[src/rtl/rupt_request_latch_pkg.sv]
// rupt_request_latch_pkg: rupt source indices, source count and vector layout
package rupt_request_latch_pkg;
  localparam int NSRC = 10;
  localparam int AD_W = 4;
  localparam int RS_T6 = 0;
  localparam int RS_T5 = 1;
  localparam int RS_T3 = 2;
  localparam int RS_T4 = 3;
  localparam int RS_KEY1 = 4;
  localparam int RS_KEY2 = 5;
  localparam int RS_UP = 6;
  localparam int RS_DOWN = 7;
  localparam int RS_RADAR = 8;
  localparam int RS_HAND = 9;
  localparam logic [11:0] VEC_BASE = 12'o4000;
  localparam logic [11:0] VEC_STRIDE = 12'd4;
  function automatic logic [11:0] rupt_vector(input logic [AD_W-1:0] ad);
    return VEC_BASE + VEC_STRIDE * (12'(ad) + 12'd1);
  endfunction
endpackage

[src/rtl/rupt_edge_sync.sv]
// rupt_edge_sync: two-flop synchroniser with rising-edge pulse per bit
module rupt_edge_sync #(
  parameter int W = 1
) (
  input  logic         CLOCK,
  input  logic         rst,
  input  logic [W-1:0] d,
  output logic [W-1:0] rise
);
  logic [W-1:0] s1, s2, prev;
  logic [2:0] vld;
  always_ff @(posedge CLOCK)
    if (!rst) begin
      s1 <= '0;
      s2 <= '0;
      prev <= '0;
      vld <= '0;
    end else begin
      s1 <= d;
      s2 <= s1;
      prev <= s2;
      vld <= {vld[1:0], 1'b1};
    end
  // levels already high when reset lifts must not look like fresh edges
  assign rise = vld[2] ? s2 & ~prev : '0;
endmodule

[src/rtl/rupt_request_latch.sv]
// rupt_request_latch: latches rupt source edges, presents the winner to rupt service, times rupt lock
module rupt_request_latch #(
  parameter int NSRC = rupt_request_latch_pkg::NSRC,
  parameter int LOCK_TICKS = 140,
  parameter int LOCK_W = 8
) (
  input  logic            CLOCK,
  input  logic            rst,
  input  logic [NSRC-1:0] RSRC,
  input  logic            GOJAM,
  input  logic            INHINT,
  input  logic            RRPA,
  input  logic            RESUME,
  input  logic            TICK,
  output logic            RUPTREQ,
  output logic [3:0]      RPTAD,
  output logic [NSRC-1:0] PEND,
  output logic            IIP,
  output logic            RLOCK
);
  import rupt_request_latch_pkg::*;
  logic [NSRC-1:0] rise, clr;
  logic [AD_W-1:0] win;
  logic [LOCK_W-1:0] cnt;
  logic ack;
  rupt_edge_sync #(.W(NSRC)) u_sync (
    .CLOCK(CLOCK),
    .rst(rst & ~GOJAM),
    .d(RSRC),
    .rise(rise)
  );
  assign ack = RRPA & RUPTREQ;
  assign clr = ack ? NSRC'(1) << RPTAD : '0;
  always_comb begin
    win = '0;
    for (int i = NSRC - 1; i >= 0; i--) if (PEND[i]) win = AD_W'(i);
  end
  // a fresh edge on the source being acknowledged re-pends it
  always_ff @(posedge CLOCK)
    if (!rst || GOJAM) begin
      PEND <= '0;
      IIP <= 1'b0;
      cnt <= '0;
      RUPTREQ <= 1'b0;
      RPTAD <= '0;
      RLOCK <= 1'b0;
    end else begin
      PEND <= (PEND & ~clr) | rise;
      RUPTREQ <= !ack && |PEND && !INHINT && !IIP;
      RPTAD <= win;
      IIP <= ack || (IIP && !RESUME);
      cnt <= !IIP ? '0 : (TICK && cnt != LOCK_W'(LOCK_TICKS)) ? cnt + 1'b1 : cnt;
      RLOCK <= IIP && TICK && cnt == LOCK_W'(LOCK_TICKS - 1);
    end
endmodule

[config.mk]
export PLATFORM = ihp-sg13g2
export DESIGN_NAME = rupt_request_latch
export DESIGN_NICKNAME = d
export VERILOG_FILES = /design/src/rtl/rupt_request_latch_pkg.sv /design/src/rtl/rupt_edge_sync.sv /design/src/rtl/rupt_request_latch.sv
export SDC_FILE = /design/constraint.sdc
export NUM_CORES = 1
export LEC_CHECK = 0
export BUFFER_PORTS_ARGS = -buffer_cell sg13g2_buf_2
export CAP_MARGIN = 20
export CORE_MARGIN = 20
export CORE_UTILIZATION = 62
export CTS_BUF_LIST = sg13g2_buf_4 sg13g2_buf_8
export DETAILED_ROUTE_END_ITERATION = 12
export GPL_ROUTABILITY_DRIVEN = 0
export PLACE_DENSITY = 0.95
export SYNTH_ARGS = -nofsm -noshare
export SYNTH_HDL_FRONTEND = slang
export SYNTH_SLANG_ARGS = --single-unit
[constraint.sdc]
create_clock -name CLOCK -period 2.46 [get_ports CLOCK]
set_input_delay 0.492 -clock CLOCK [delete_from_list [all_inputs] [get_ports CLOCK]]
set_output_delay 0.492 -clock CLOCK [all_outputs]
set_load 0.01 [all_outputs]
==> metrics.cfg, run 1 <==
[run_status]
run_status = finished with violations
failed_checks = fanout limit

[placed_design]
buffer_ports.inserted = 33
hpwl_um = 5290

[synthesis]
synthesis.area_per_instance_um2 = 20.26
synth_compound_gate_area_share_pct = 8.481
syn-cell-area_mm2 = 0.004275
netlist-cell-type-count = 25
combinational_family_with_the_most_area_after_synthesis = simple AND/OR/NAND/NOR gates
yosysWarnings = 1
synth_simple_gate_area_share_pct = 20.46
synth_sequential_area_ratio_pct = 66.47
post_synth_xor_area_fraction_pct = 1.019
synth.mux.area_fraction_pct = 1.273
syn-instance-count = 211
postSynthRegisterBits = 58

[critical_path]
cp_slowest_stage_delay_ps = 190
timing_worst_setup_path_type = in -> reg
timing.critical_path.slowest_stage_cell = sg13g2_buf_1
crit_path_cell_count = 7
endpoint = u_sync.prev[0]$_SDFF_PN0_
critical_path_required_ps = 2670
startpoint_of_the_worst_register_to_register_path = IIP$_SDFF_PP0_
most_frequent_cell_on_critical_path = sg13g2_buf_1
crit_start = GOJAM
reg2reg_to = RLOCK$_SDFF_PP0_
cp_top_family = buffers and inverters
worst-r2r-setup-slack_ps = 1440
worstSetupStartpointType = input port
crit_path_end_kind = register
path_buf_inv = 5
worstPathMaxFanout = 8
cp_cell_sequence = buf_2, nand2b_1, inv_2, buf_1, buf_1, buf_1, and2_1
cp_arrival_ps = 1480
worst_r2r_path_depth = 3

[floorplan]
core_area_mm2 = 0.006554
die_h_um = 123.0
fp-row-count = 21
ios = 34
tap-cell-count = 0
die_area_mm2 = 0.01514
fp.dieW_um = 123.0
initial_util_pct = 65.23

[clocking]
cts_buffer_depth = 2
clock_sinks = 58
worst_setup_hold_path_clk_slew_ps = 30
hold_fix_buffers_at_cts = 0
cts.root.buffer_cell = sg13g2_buf_4
cts_setup_buffers = 0
ctsResizeCount = 0
worstSkewPairLatency_ps = 330
tritoncts.num_buffers = 17
clock_tree_from_tritoncts = built
cts.htree.levels = 4

[power_and_ir_drop]
netSwitchingFraction_pct = 14.42
seq_power_share_pct = 61.5
power_frac_clock_pct = 36.8
cellInternalPower_uw = 1798
comb_power_share_pct = 1.8
power_per_cell_area_mw_per_mm2 = 388.1
max-vdd-ir-drop_mv = 2.220
p_leak_uw = 0.1104
power_switching_uw = 303.0

[global_route]
grt_pass1_vias = 1823
maximum_number_of_pins_on_one_net_before_global_route_repair = 17
grt_remaining_overflow = 0
total_routing_usage_gr_pct = 7.508
grt_antenna_before_repair = 0
grt_pass1_wl_um = 12230

[cells_and_area]
syn2layout_area_growth_pct = 26.66
num_antenna_cells = 0
finish.net_count = 338
post-route-util_pct = 82.61
layout_common_cells = sg13g2_dfrbpq_1, sg13g2_tiehi, sg13g2_buf_2
drive_above_1_share_pct = 16.31

[sta]
fmaxAchievable_ghz = 0.7828
final_layout_setup_total_negative_slack_ps = 0
setup_violations = 0
grt_setup_unrepaired = no
slew-limit-headroom_pct = 86.63
final_max_slew_viol_count = 0
slew_at_the_pin_closest_to_its_max_slew_limit_ps = 335.1
final.setup_skew_ps = 6.757
report.final.hold_viol_count = 0
final_period_util_pct = 51.93
number_of_max_fanout_violations_in_the_final_report = 1
min_period_ps = 1278

[hold_path]
worstHoldPathCells = 1
holdCritPathClass = reg -> reg
timing.hold.worst.start = u_sync.s1[4]$_SDFF_PN0_

[drt]
drt-initial-drc-count = 156
viasPerCell = 5.575
dr_total_vias = 1812
drt_wl_total_um = 7868
drc = 0
wire_per_inst_um = 24.21
first_pass_iters = 4
count_of_nets_left_with_antenna_violations_after_detail_routing = 0

[job]
max_cap_viol_count = 0

cells in the mapped netlist:
cell type        count  area share, %
sg13g2_dfrbpq_1     58             66
sg13g2_and2_1       32            6.8
sg13g2_a21oi_1      15            3.2
sg13g2_nor2_1       14            2.4
sg13g2_o21ai_1      13            2.8
sg13g2_nor2b_1      12            2.5
sg13g2_a22oi_1      10            2.5
sg13g2_nand2b_1      7            1.5
sg13g2_nand2_1       6            1.0
sg13g2_nor3_1        6            1.3
sg13g2_inv_1         5           0.64
sg13g2_nand4_1       5            1.3
sg13g2_buf_1         4           0.68
sg13g2_nor4_1        4            1.0
sg13g2_buf_2         3           0.64
sg13g2_mux2_1        3            1.3
sg13g2_nand3b_1      3           0.89
sg13g2_xor2_1        3            1.0
sg13g2_or2_1         2           0.42
sg13g2_and3_1        1           0.30
sg13g2_inv_2         1           0.17
sg13g2_nand3_1       1           0.21
sg13g2_nor4_2        1           0.51
sg13g2_or3_2         1           0.34
sg13g2_tiehi         1           0.17
how the worst min path moves through the flow:
| stage | end |
|---|---|
| 6_report | u_sync.s2[4]$_SDFF_PN0_ |
| 5_1_grt | u_sync.s2[4]$_SDFF_PN0_ |
| 3_5_place_dp | u_sync.s2[1]$_SDFF_PN0_ |
| 4_1_cts | u_sync.s2[4]$_SDFF_PN0_ |
| 2_1_floorplan | u_sync.s2[0]$_SDFF_PN0_ |
| 3_3_place_gp | u_sync.s2[5]$_SDFF_PN0_ |
stage by stage:
step           power (uW)  hold WS [ps]  instance area (um2)  std cells  setup WS (ps)
2_1_floorplan        1324         244.0                 4688        268           1324
3_3_place_gp         1336         245.3                 4990        302          980.9
3_5_place_dp         1337         246.8                 4990        302          885.5
4_1_cts              2103         256.8                 5414        325           1190
5_1_grt              2152         270.5                 5414        325           1102
6_report             2101         257.6                 5414        325           1182
flip-flops by register name, indices dropped and copies added, names as in the netlist, 3 cells and up:
signal and cells:
u_sync.s2 10, u_sync.prev 10, u_sync.s1 10, cnt 8, u_sync.vld 3, PEND 10, RPTAD 4
worst reg2reg max path, stage delays in order, from the launching register on:
cell,delay (ps)
sg13g2_dfrbpq_1,240
sg13g2_nand3b_1,240
sg13g2_buf_1,180
sg13g2_nor4_1,200
power by group through the flow:
| stage | combinational, uW | sequential, uW | clock [uW] |
|---|---|---|---|
| after floorplan | 21.6 | 1300 | 0 |
| final | 37.2 | 1290 | 772 |
| after global routing | 41.8 | 1290 | 819 |
| after global placement | 32.6 | 1300 | 0 |
| after detailed placement | 33.7 | 1300 | 0 |
| after CTS | 34.3 | 1290 | 777 |
routing by layer:
layer | up-vias | global-route usage, % | wire [um]
Metal1 | 933 | - | -
Metal2 | 788 | 20.94 | 4294
Metal3 | 89 | 9.645 | 2892
Metal4 | 2 | 1.076 | 672
Metal5 | - | 0 | 8
cells by family after synthesis:
| kind of cell | count (synthesis) |
|---|---|
| AND/OR/NAND/NOR | 95 |
| flip-flops | 58 |
| other | 1 |
| XOR/XNOR | 3 |
| buffers and inverters | 13 |
| AO/OA/AOI/OAI | 38 |
| multiplexers | 3 |
area by class of cell:
cell class	count	area, um2
multi-input combinational	139	1335
clock buffer	17	391.9
clock inverter	6	32.66
fill	217	1139
sequential	58	2841
inverter	6	34.47
timing repair buffer	41	357.4
tie	58	420.9
No activity file was read; power rests on OpenSTA's default activity.
==> inputs of run 2 (changes only) <==
Settings changed: CORE_UTILIZATION 62 to 52, PLACE_DENSITY 0.95 to 0.89.
Clock period 2.46 ns to 1.05 ns, I/O delays scaled along.
==> metrics.cfg, run 2 (synthesis results as in run 1) <==
[run_status]
run_status = finished with violations
failed_checks = fanout limit

[clocking]
worstSkewPairLatency_ps = 330
clock_tree_from_tritoncts = built
cts.root.buffer_cell = sg13g2_buf_4
worst_setup_hold_path_clk_slew_ps = 30
clock_sinks = 58
cts_buffer_depth = 2
cts.htree.levels = 4
cts_setup_buffers = 0
ctsResizeCount = 0
tritoncts.num_buffers = 17

[hold_path]
holdCritPathClass = in -> reg
worstHoldPathCells = 2

[drt]
dr_total_vias = 1690
drt-initial-drc-count = 131
drt_wl_total_um = 6610
first_pass_iters = 4
wire_per_inst_um = 19.85
viasPerCell = 5.075
count_of_nets_left_with_antenna_violations_after_detail_routing = 0
drc = 0

[sta]
final.setup_skew_ps = 4.505
setup_violations = 0
report.final.hold_viol_count = 0
fin_ws_ps = 101.9
final_max_slew_viol_count = 0
number_of_max_fanout_violations_in_the_final_report = 1
grt_setup_unrepaired = no
fmaxAchievable_ghz = 1.055
min_period_ps = 948.1
slew-limit-headroom_pct = 87.99
final_layout_setup_total_negative_slack_ps = 0
final_period_util_pct = 90.29
slew_at_the_pin_closest_to_its_max_slew_limit_ps = 301.2

[floorplan]
fp-row-count = 23
fp.dieW_um = 130.7
tap-cell-count = 0
die_area_mm2 = 0.01707
core_area_mm2 = 0.007845
ios = 34
die_h_um = 130.7
initial_util_pct = 54.49

[cells_and_area]
syn2layout_area_growth_pct = 28.95
drive_above_1_share_pct = 17.12
finish.net_count = 346
num_antenna_cells = 0
layout_common_cells = sg13g2_dfrbpq_1, sg13g2_tiehi, sg13g2_buf_2

[placed_design]
buffer_ports.inserted = 33
dp_slack_ps = 46.79
hpwl_um = 5153

[global_route]
grt_antenna_before_repair = 0
grt_pass1_wl_um = 10920
total_routing_usage_gr_pct = 5.922
grt_pass1_vias = 1734
grt_remaining_overflow = 0
maximum_number_of_pins_on_one_net_before_global_route_repair = 17

[critical_path]
critical_path_required_ps = 840
timing_worst_setup_path_type = reg -> out
worst_r2r_path_depth = 3
crit_path_end_kind = output pin
worstSetupStartpointType = register
worstPathMaxFanout = 4
cp_arrival_ps = 740

[power_and_ir_drop]
max-vdd-ir-drop_mv = 6.287
design_power_total_uw = 4887
power_per_cell_area_mw_per_mm2 = 886.6
p_leak_uw = 0.1804

[job]
max_cap_viol_count = 0

-- run 2: cell types whose count changed in the layout (fill, tap and decap cells not counted), sizes merged --
cell / previous run / this run
buf: 58 / 64
dlygate4sd3: 0 / 2
-- run 2: what timing repair did --
action,in CTS,in global routing
hold endpoints to repair,0,2
hold buffers,0,2
endpoints found under the setup margin,0,0
-- run 2: cell type report --
cell class | instances | area (um2)
Clock buffer | 17 | 391.9
Clock inverter | 6 | 32.66
Fill cell | 350 | 2333
Inverter | 6 | 34.47
Multi-Input combinational cell | 139 | 1335
Sequential cell | 58 | 2841
Tie cell | 58 | 420.9
Timing Repair Buffer | 49 | 455.4
-- run 2: report_power, final --
part	switching [uW]	internal, uW
Sequential	5.14	3020
Clock	608	1160
Combinational	52.3	40.9
Total	665	4220
-- run 2: per-layer routing --
layer	vias up	wire length [um]	global-route usage, %
Metal5	-	0	0
Metal4	0	283	0
Metal3	39	2539	8.115
Metal2	701	3787	16.70
Metal1	950	-	-
-- run 2: through the flow --
stage | util (%) | cell area, um2 | hold WS, ps | instances
after floorplan | - | 4688 | 244.0 | 268
after global placement | 64.43 | 5055 | 244.7 | 308
after detailed placement | 64.43 | 5055 | 248.0 | 308
after CTS | 69.84 | 5479 | 16.32 | 331
after global routing | 70.26 | 5512 | 1.669 | 333
final | 70.26 | 5512 | 28.09 | 333
-- run 2: final timing paths --
kind                         start  slack (ps)                       end
min reg2reg  u_sync.vld[0]$_DFF_P_         250  u_sync.vld[1]$_SDFF_PN0_
min                        RSRC[4]          30   u_sync.s1[4]$_SDFF_PN0_
max                 IIP$_SDFF_PP0_         100                       IIP
max reg2reg    cnt[1]$_SDFFE_PP0P_         110       cnt[6]$_SDFFE_PP0P_
-- run 2: worst max-delay path, cell delays in order (launching register included) --
cell,delay [ps]
sg13g2_dfrbpq_1,190
sg13g2_buf_1,120
sg13g2_buf_2,110
==> inputs of run 3 (changes only) <==
Settings changed: ABC_CLOCK_PERIOD_IN_PS set to 1050, CELL_PAD_IN_SITES_DETAIL_PLACEMENT set to 1, CELL_PAD_IN_SITES_GLOBAL_PLACEMENT set to 1, CORE_UTILIZATION 52 to 43, GPL_TIMING_DRIVEN set to 0.
==> metrics.cfg, run 3 (synthesis results as in run 1) <==
[floorplan]
ios = 34
core_area_mm2 = 0.009390
tap-cell-count = 0
initial_util_pct = 45.53
fp.dieW_um = 139.7
fp-row-count = 25
die_h_um = 139.7
die_area_mm2 = 0.01952

[critical_path]
cp_arrival_ps = 1200
reg2reg_to = cnt[6]$_SDFFE_PP0P_
crit_start = cnt[1]$_SDFFE_PP0P_
crit_path_end_kind = register
critical_path_required_ps = 1260
timing_worst_setup_path_type = reg -> reg
worstPathMaxFanout = 6
worst-r2r-setup-slack_ps = 60
worst_r2r_path_depth = 3
startpoint_of_the_worst_register_to_register_path = cnt[1]$_SDFFE_PP0P_
worstSetupStartpointType = register

[drt]
wire_per_inst_um = 22.03
viasPerCell = 5.111
drc = 0
drt_wl_total_um = 7336
wl_metal2_um = 4180
drt-initial-drc-count = 90
metal4WireLength_um = 223
count_of_nets_left_with_antenna_violations_after_detail_routing = 0
wl_metal3_um = 2933
first_pass_iters = 4
dr_total_vias = 1702

[run_status]
failed_checks = fanout limit
run_status = finished with violations

[sta]
slew_at_the_pin_closest_to_its_max_slew_limit_ps = 265.7
slew-limit-headroom_pct = 89.40
final_max_slew_viol_count = 0
report.final.hold_viol_count = 0
final_period_util_pct = 94.27
final.setup_skew_ps = 2.792
grt_setup_unrepaired = no
min_period_ps = 989.8
setup_violations = 0
number_of_max_fanout_violations_in_the_final_report = 1
fmaxAchievable_ghz = 1.010

[placed_design]
hpwl_um = 5364
buffer_ports.inserted = 33
dpl-instance-area_mm2 = 0.005039
placed_cells_incl_taps = 308

[global_route]
grt_pass1_vias = 1808
maximum_number_of_pins_on_one_net_before_global_route_repair = 17
grt_antenna_before_repair = 0
globalRoutemetal4Util_pct = 0
total_routing_usage_gr_pct = 5.606
global_routing_metal3_resource_utilization_pct = 8.234
grt_remaining_overflow = 0
grt.busiest_layer = Metal2
grtUsagemetal2_pct = 15.06
grt_pass1_wl_um = 11650

[power_and_ir_drop]
p_leak_uw = 0.2407
design_power_total_uw = 4898
max-vdd-ir-drop_mv = 6.039
power_per_cell_area_mw_per_mm2 = 891.3

[cells_and_area]
drive_above_1_share_pct = 16.82
num_antenna_cells = 0
layout_common_cells = sg13g2_dfrbpq_1, sg13g2_tiehi, sg13g2_buf_2
syn2layout_area_growth_pct = 28.57
stdcell_area_mm2 = 0.005496
layoutNonFillerInstCount = 333
finish.net_count = 346

[clocking]
worstSkewPairLatency_ps = 320
cts_setup_buffers = 0
cts_buffer_depth = 2
cts.htree.levels = 4
cts.root.buffer_cell = sg13g2_buf_4
clock_sinks = 58
clock_tree_from_tritoncts = built
worst_setup_hold_path_clk_slew_ps = 30
ctsResizeCount = 0
tritoncts.num_buffers = 17

[hold_path]
holdCritPathClass = in -> reg
min_delay_worst_endpoint = u_sync.s1[6]$_SDFF_PN0_
worstHoldPathCells = 2
timing.hold.worst.start = RSRC[6]

[job]
max_cap_viol_count = 0

## run 3: repair_timing
| item | CTS | global route |
|---|---|---|
| setup endpoints to repair | 0 | 0 |
| endpoints found under the hold margin | 0 | 2 |
| hold buffers | 0 | 2 |
## run 3: worst max-delay path, stage by stage, from the launching register on
cell             delay [ps]
sg13g2_dfrbpq_1         240
sg13g2_nand3_1          270
sg13g2_nor4_2           180
sg13g2_mux2_1           190
## run 3: power by group
group          internal [uW]  switching [uW]
sequential              3020            4.71
combinational           38.5            55.3
clock                   1160             619
## run 3: how the worst max path moves through the flow
stage	to	cells after the start
global route	cnt[5]$_SDFFE_PP0P_	5
floorplan	cnt[6]$_SDFFE_PP0P_	3
CTS	cnt[6]$_SDFFE_PP0P_	3
global placement	cnt[6]$_SDFFE_PP0P_	4
finish	cnt[6]$_SDFFE_PP0P_	3
detailed placement	u_sync.s2[9]$_SDFF_PN0_	7
## run 3: per-layer routing
| metal | vias up | part of all wire [%] |
|---|---|---|
| Metal1 | 954 | - |
| Metal2 | 716 | 57 |
| Metal3 | 32 | 40 |
| Metal4 | 0 | 3.0 |
| Metal5 | - | 0 |
## run 3: cell type report
class | count | area [um2]
plain buffers | 7 | 56.25
clock buffers | 17 | 391.9
clock inverters | 6 | 32.66
fillers | 596 | 3894
inverters | 6 | 34.47
multi-input cells | 139 | 1335
flip-flops and latches | 58 | 2841
tie cells | 58 | 420.9
repair buffers | 42 | 382.8
## run 3: stage by stage
| stage | TNS (ps) | worst slack [ps] | hold slack (ps) | utilization, % |
|---|---|---|---|---|
| final | 0 | 60.22 | 31.33 | 58.53 |
| after global routing | 0 | 23.93 | 1.346 | 58.53 |
| after CTS | 0 | 64.96 | 11.46 | 58.18 |
| after detailed placement | -4178 | -184.8 | 247.2 | 53.66 |
| after global placement | 0 | 38.03 | 245.5 | 53.12 |
| after floorplan | 0 | 177.9 | 244.0 | - |
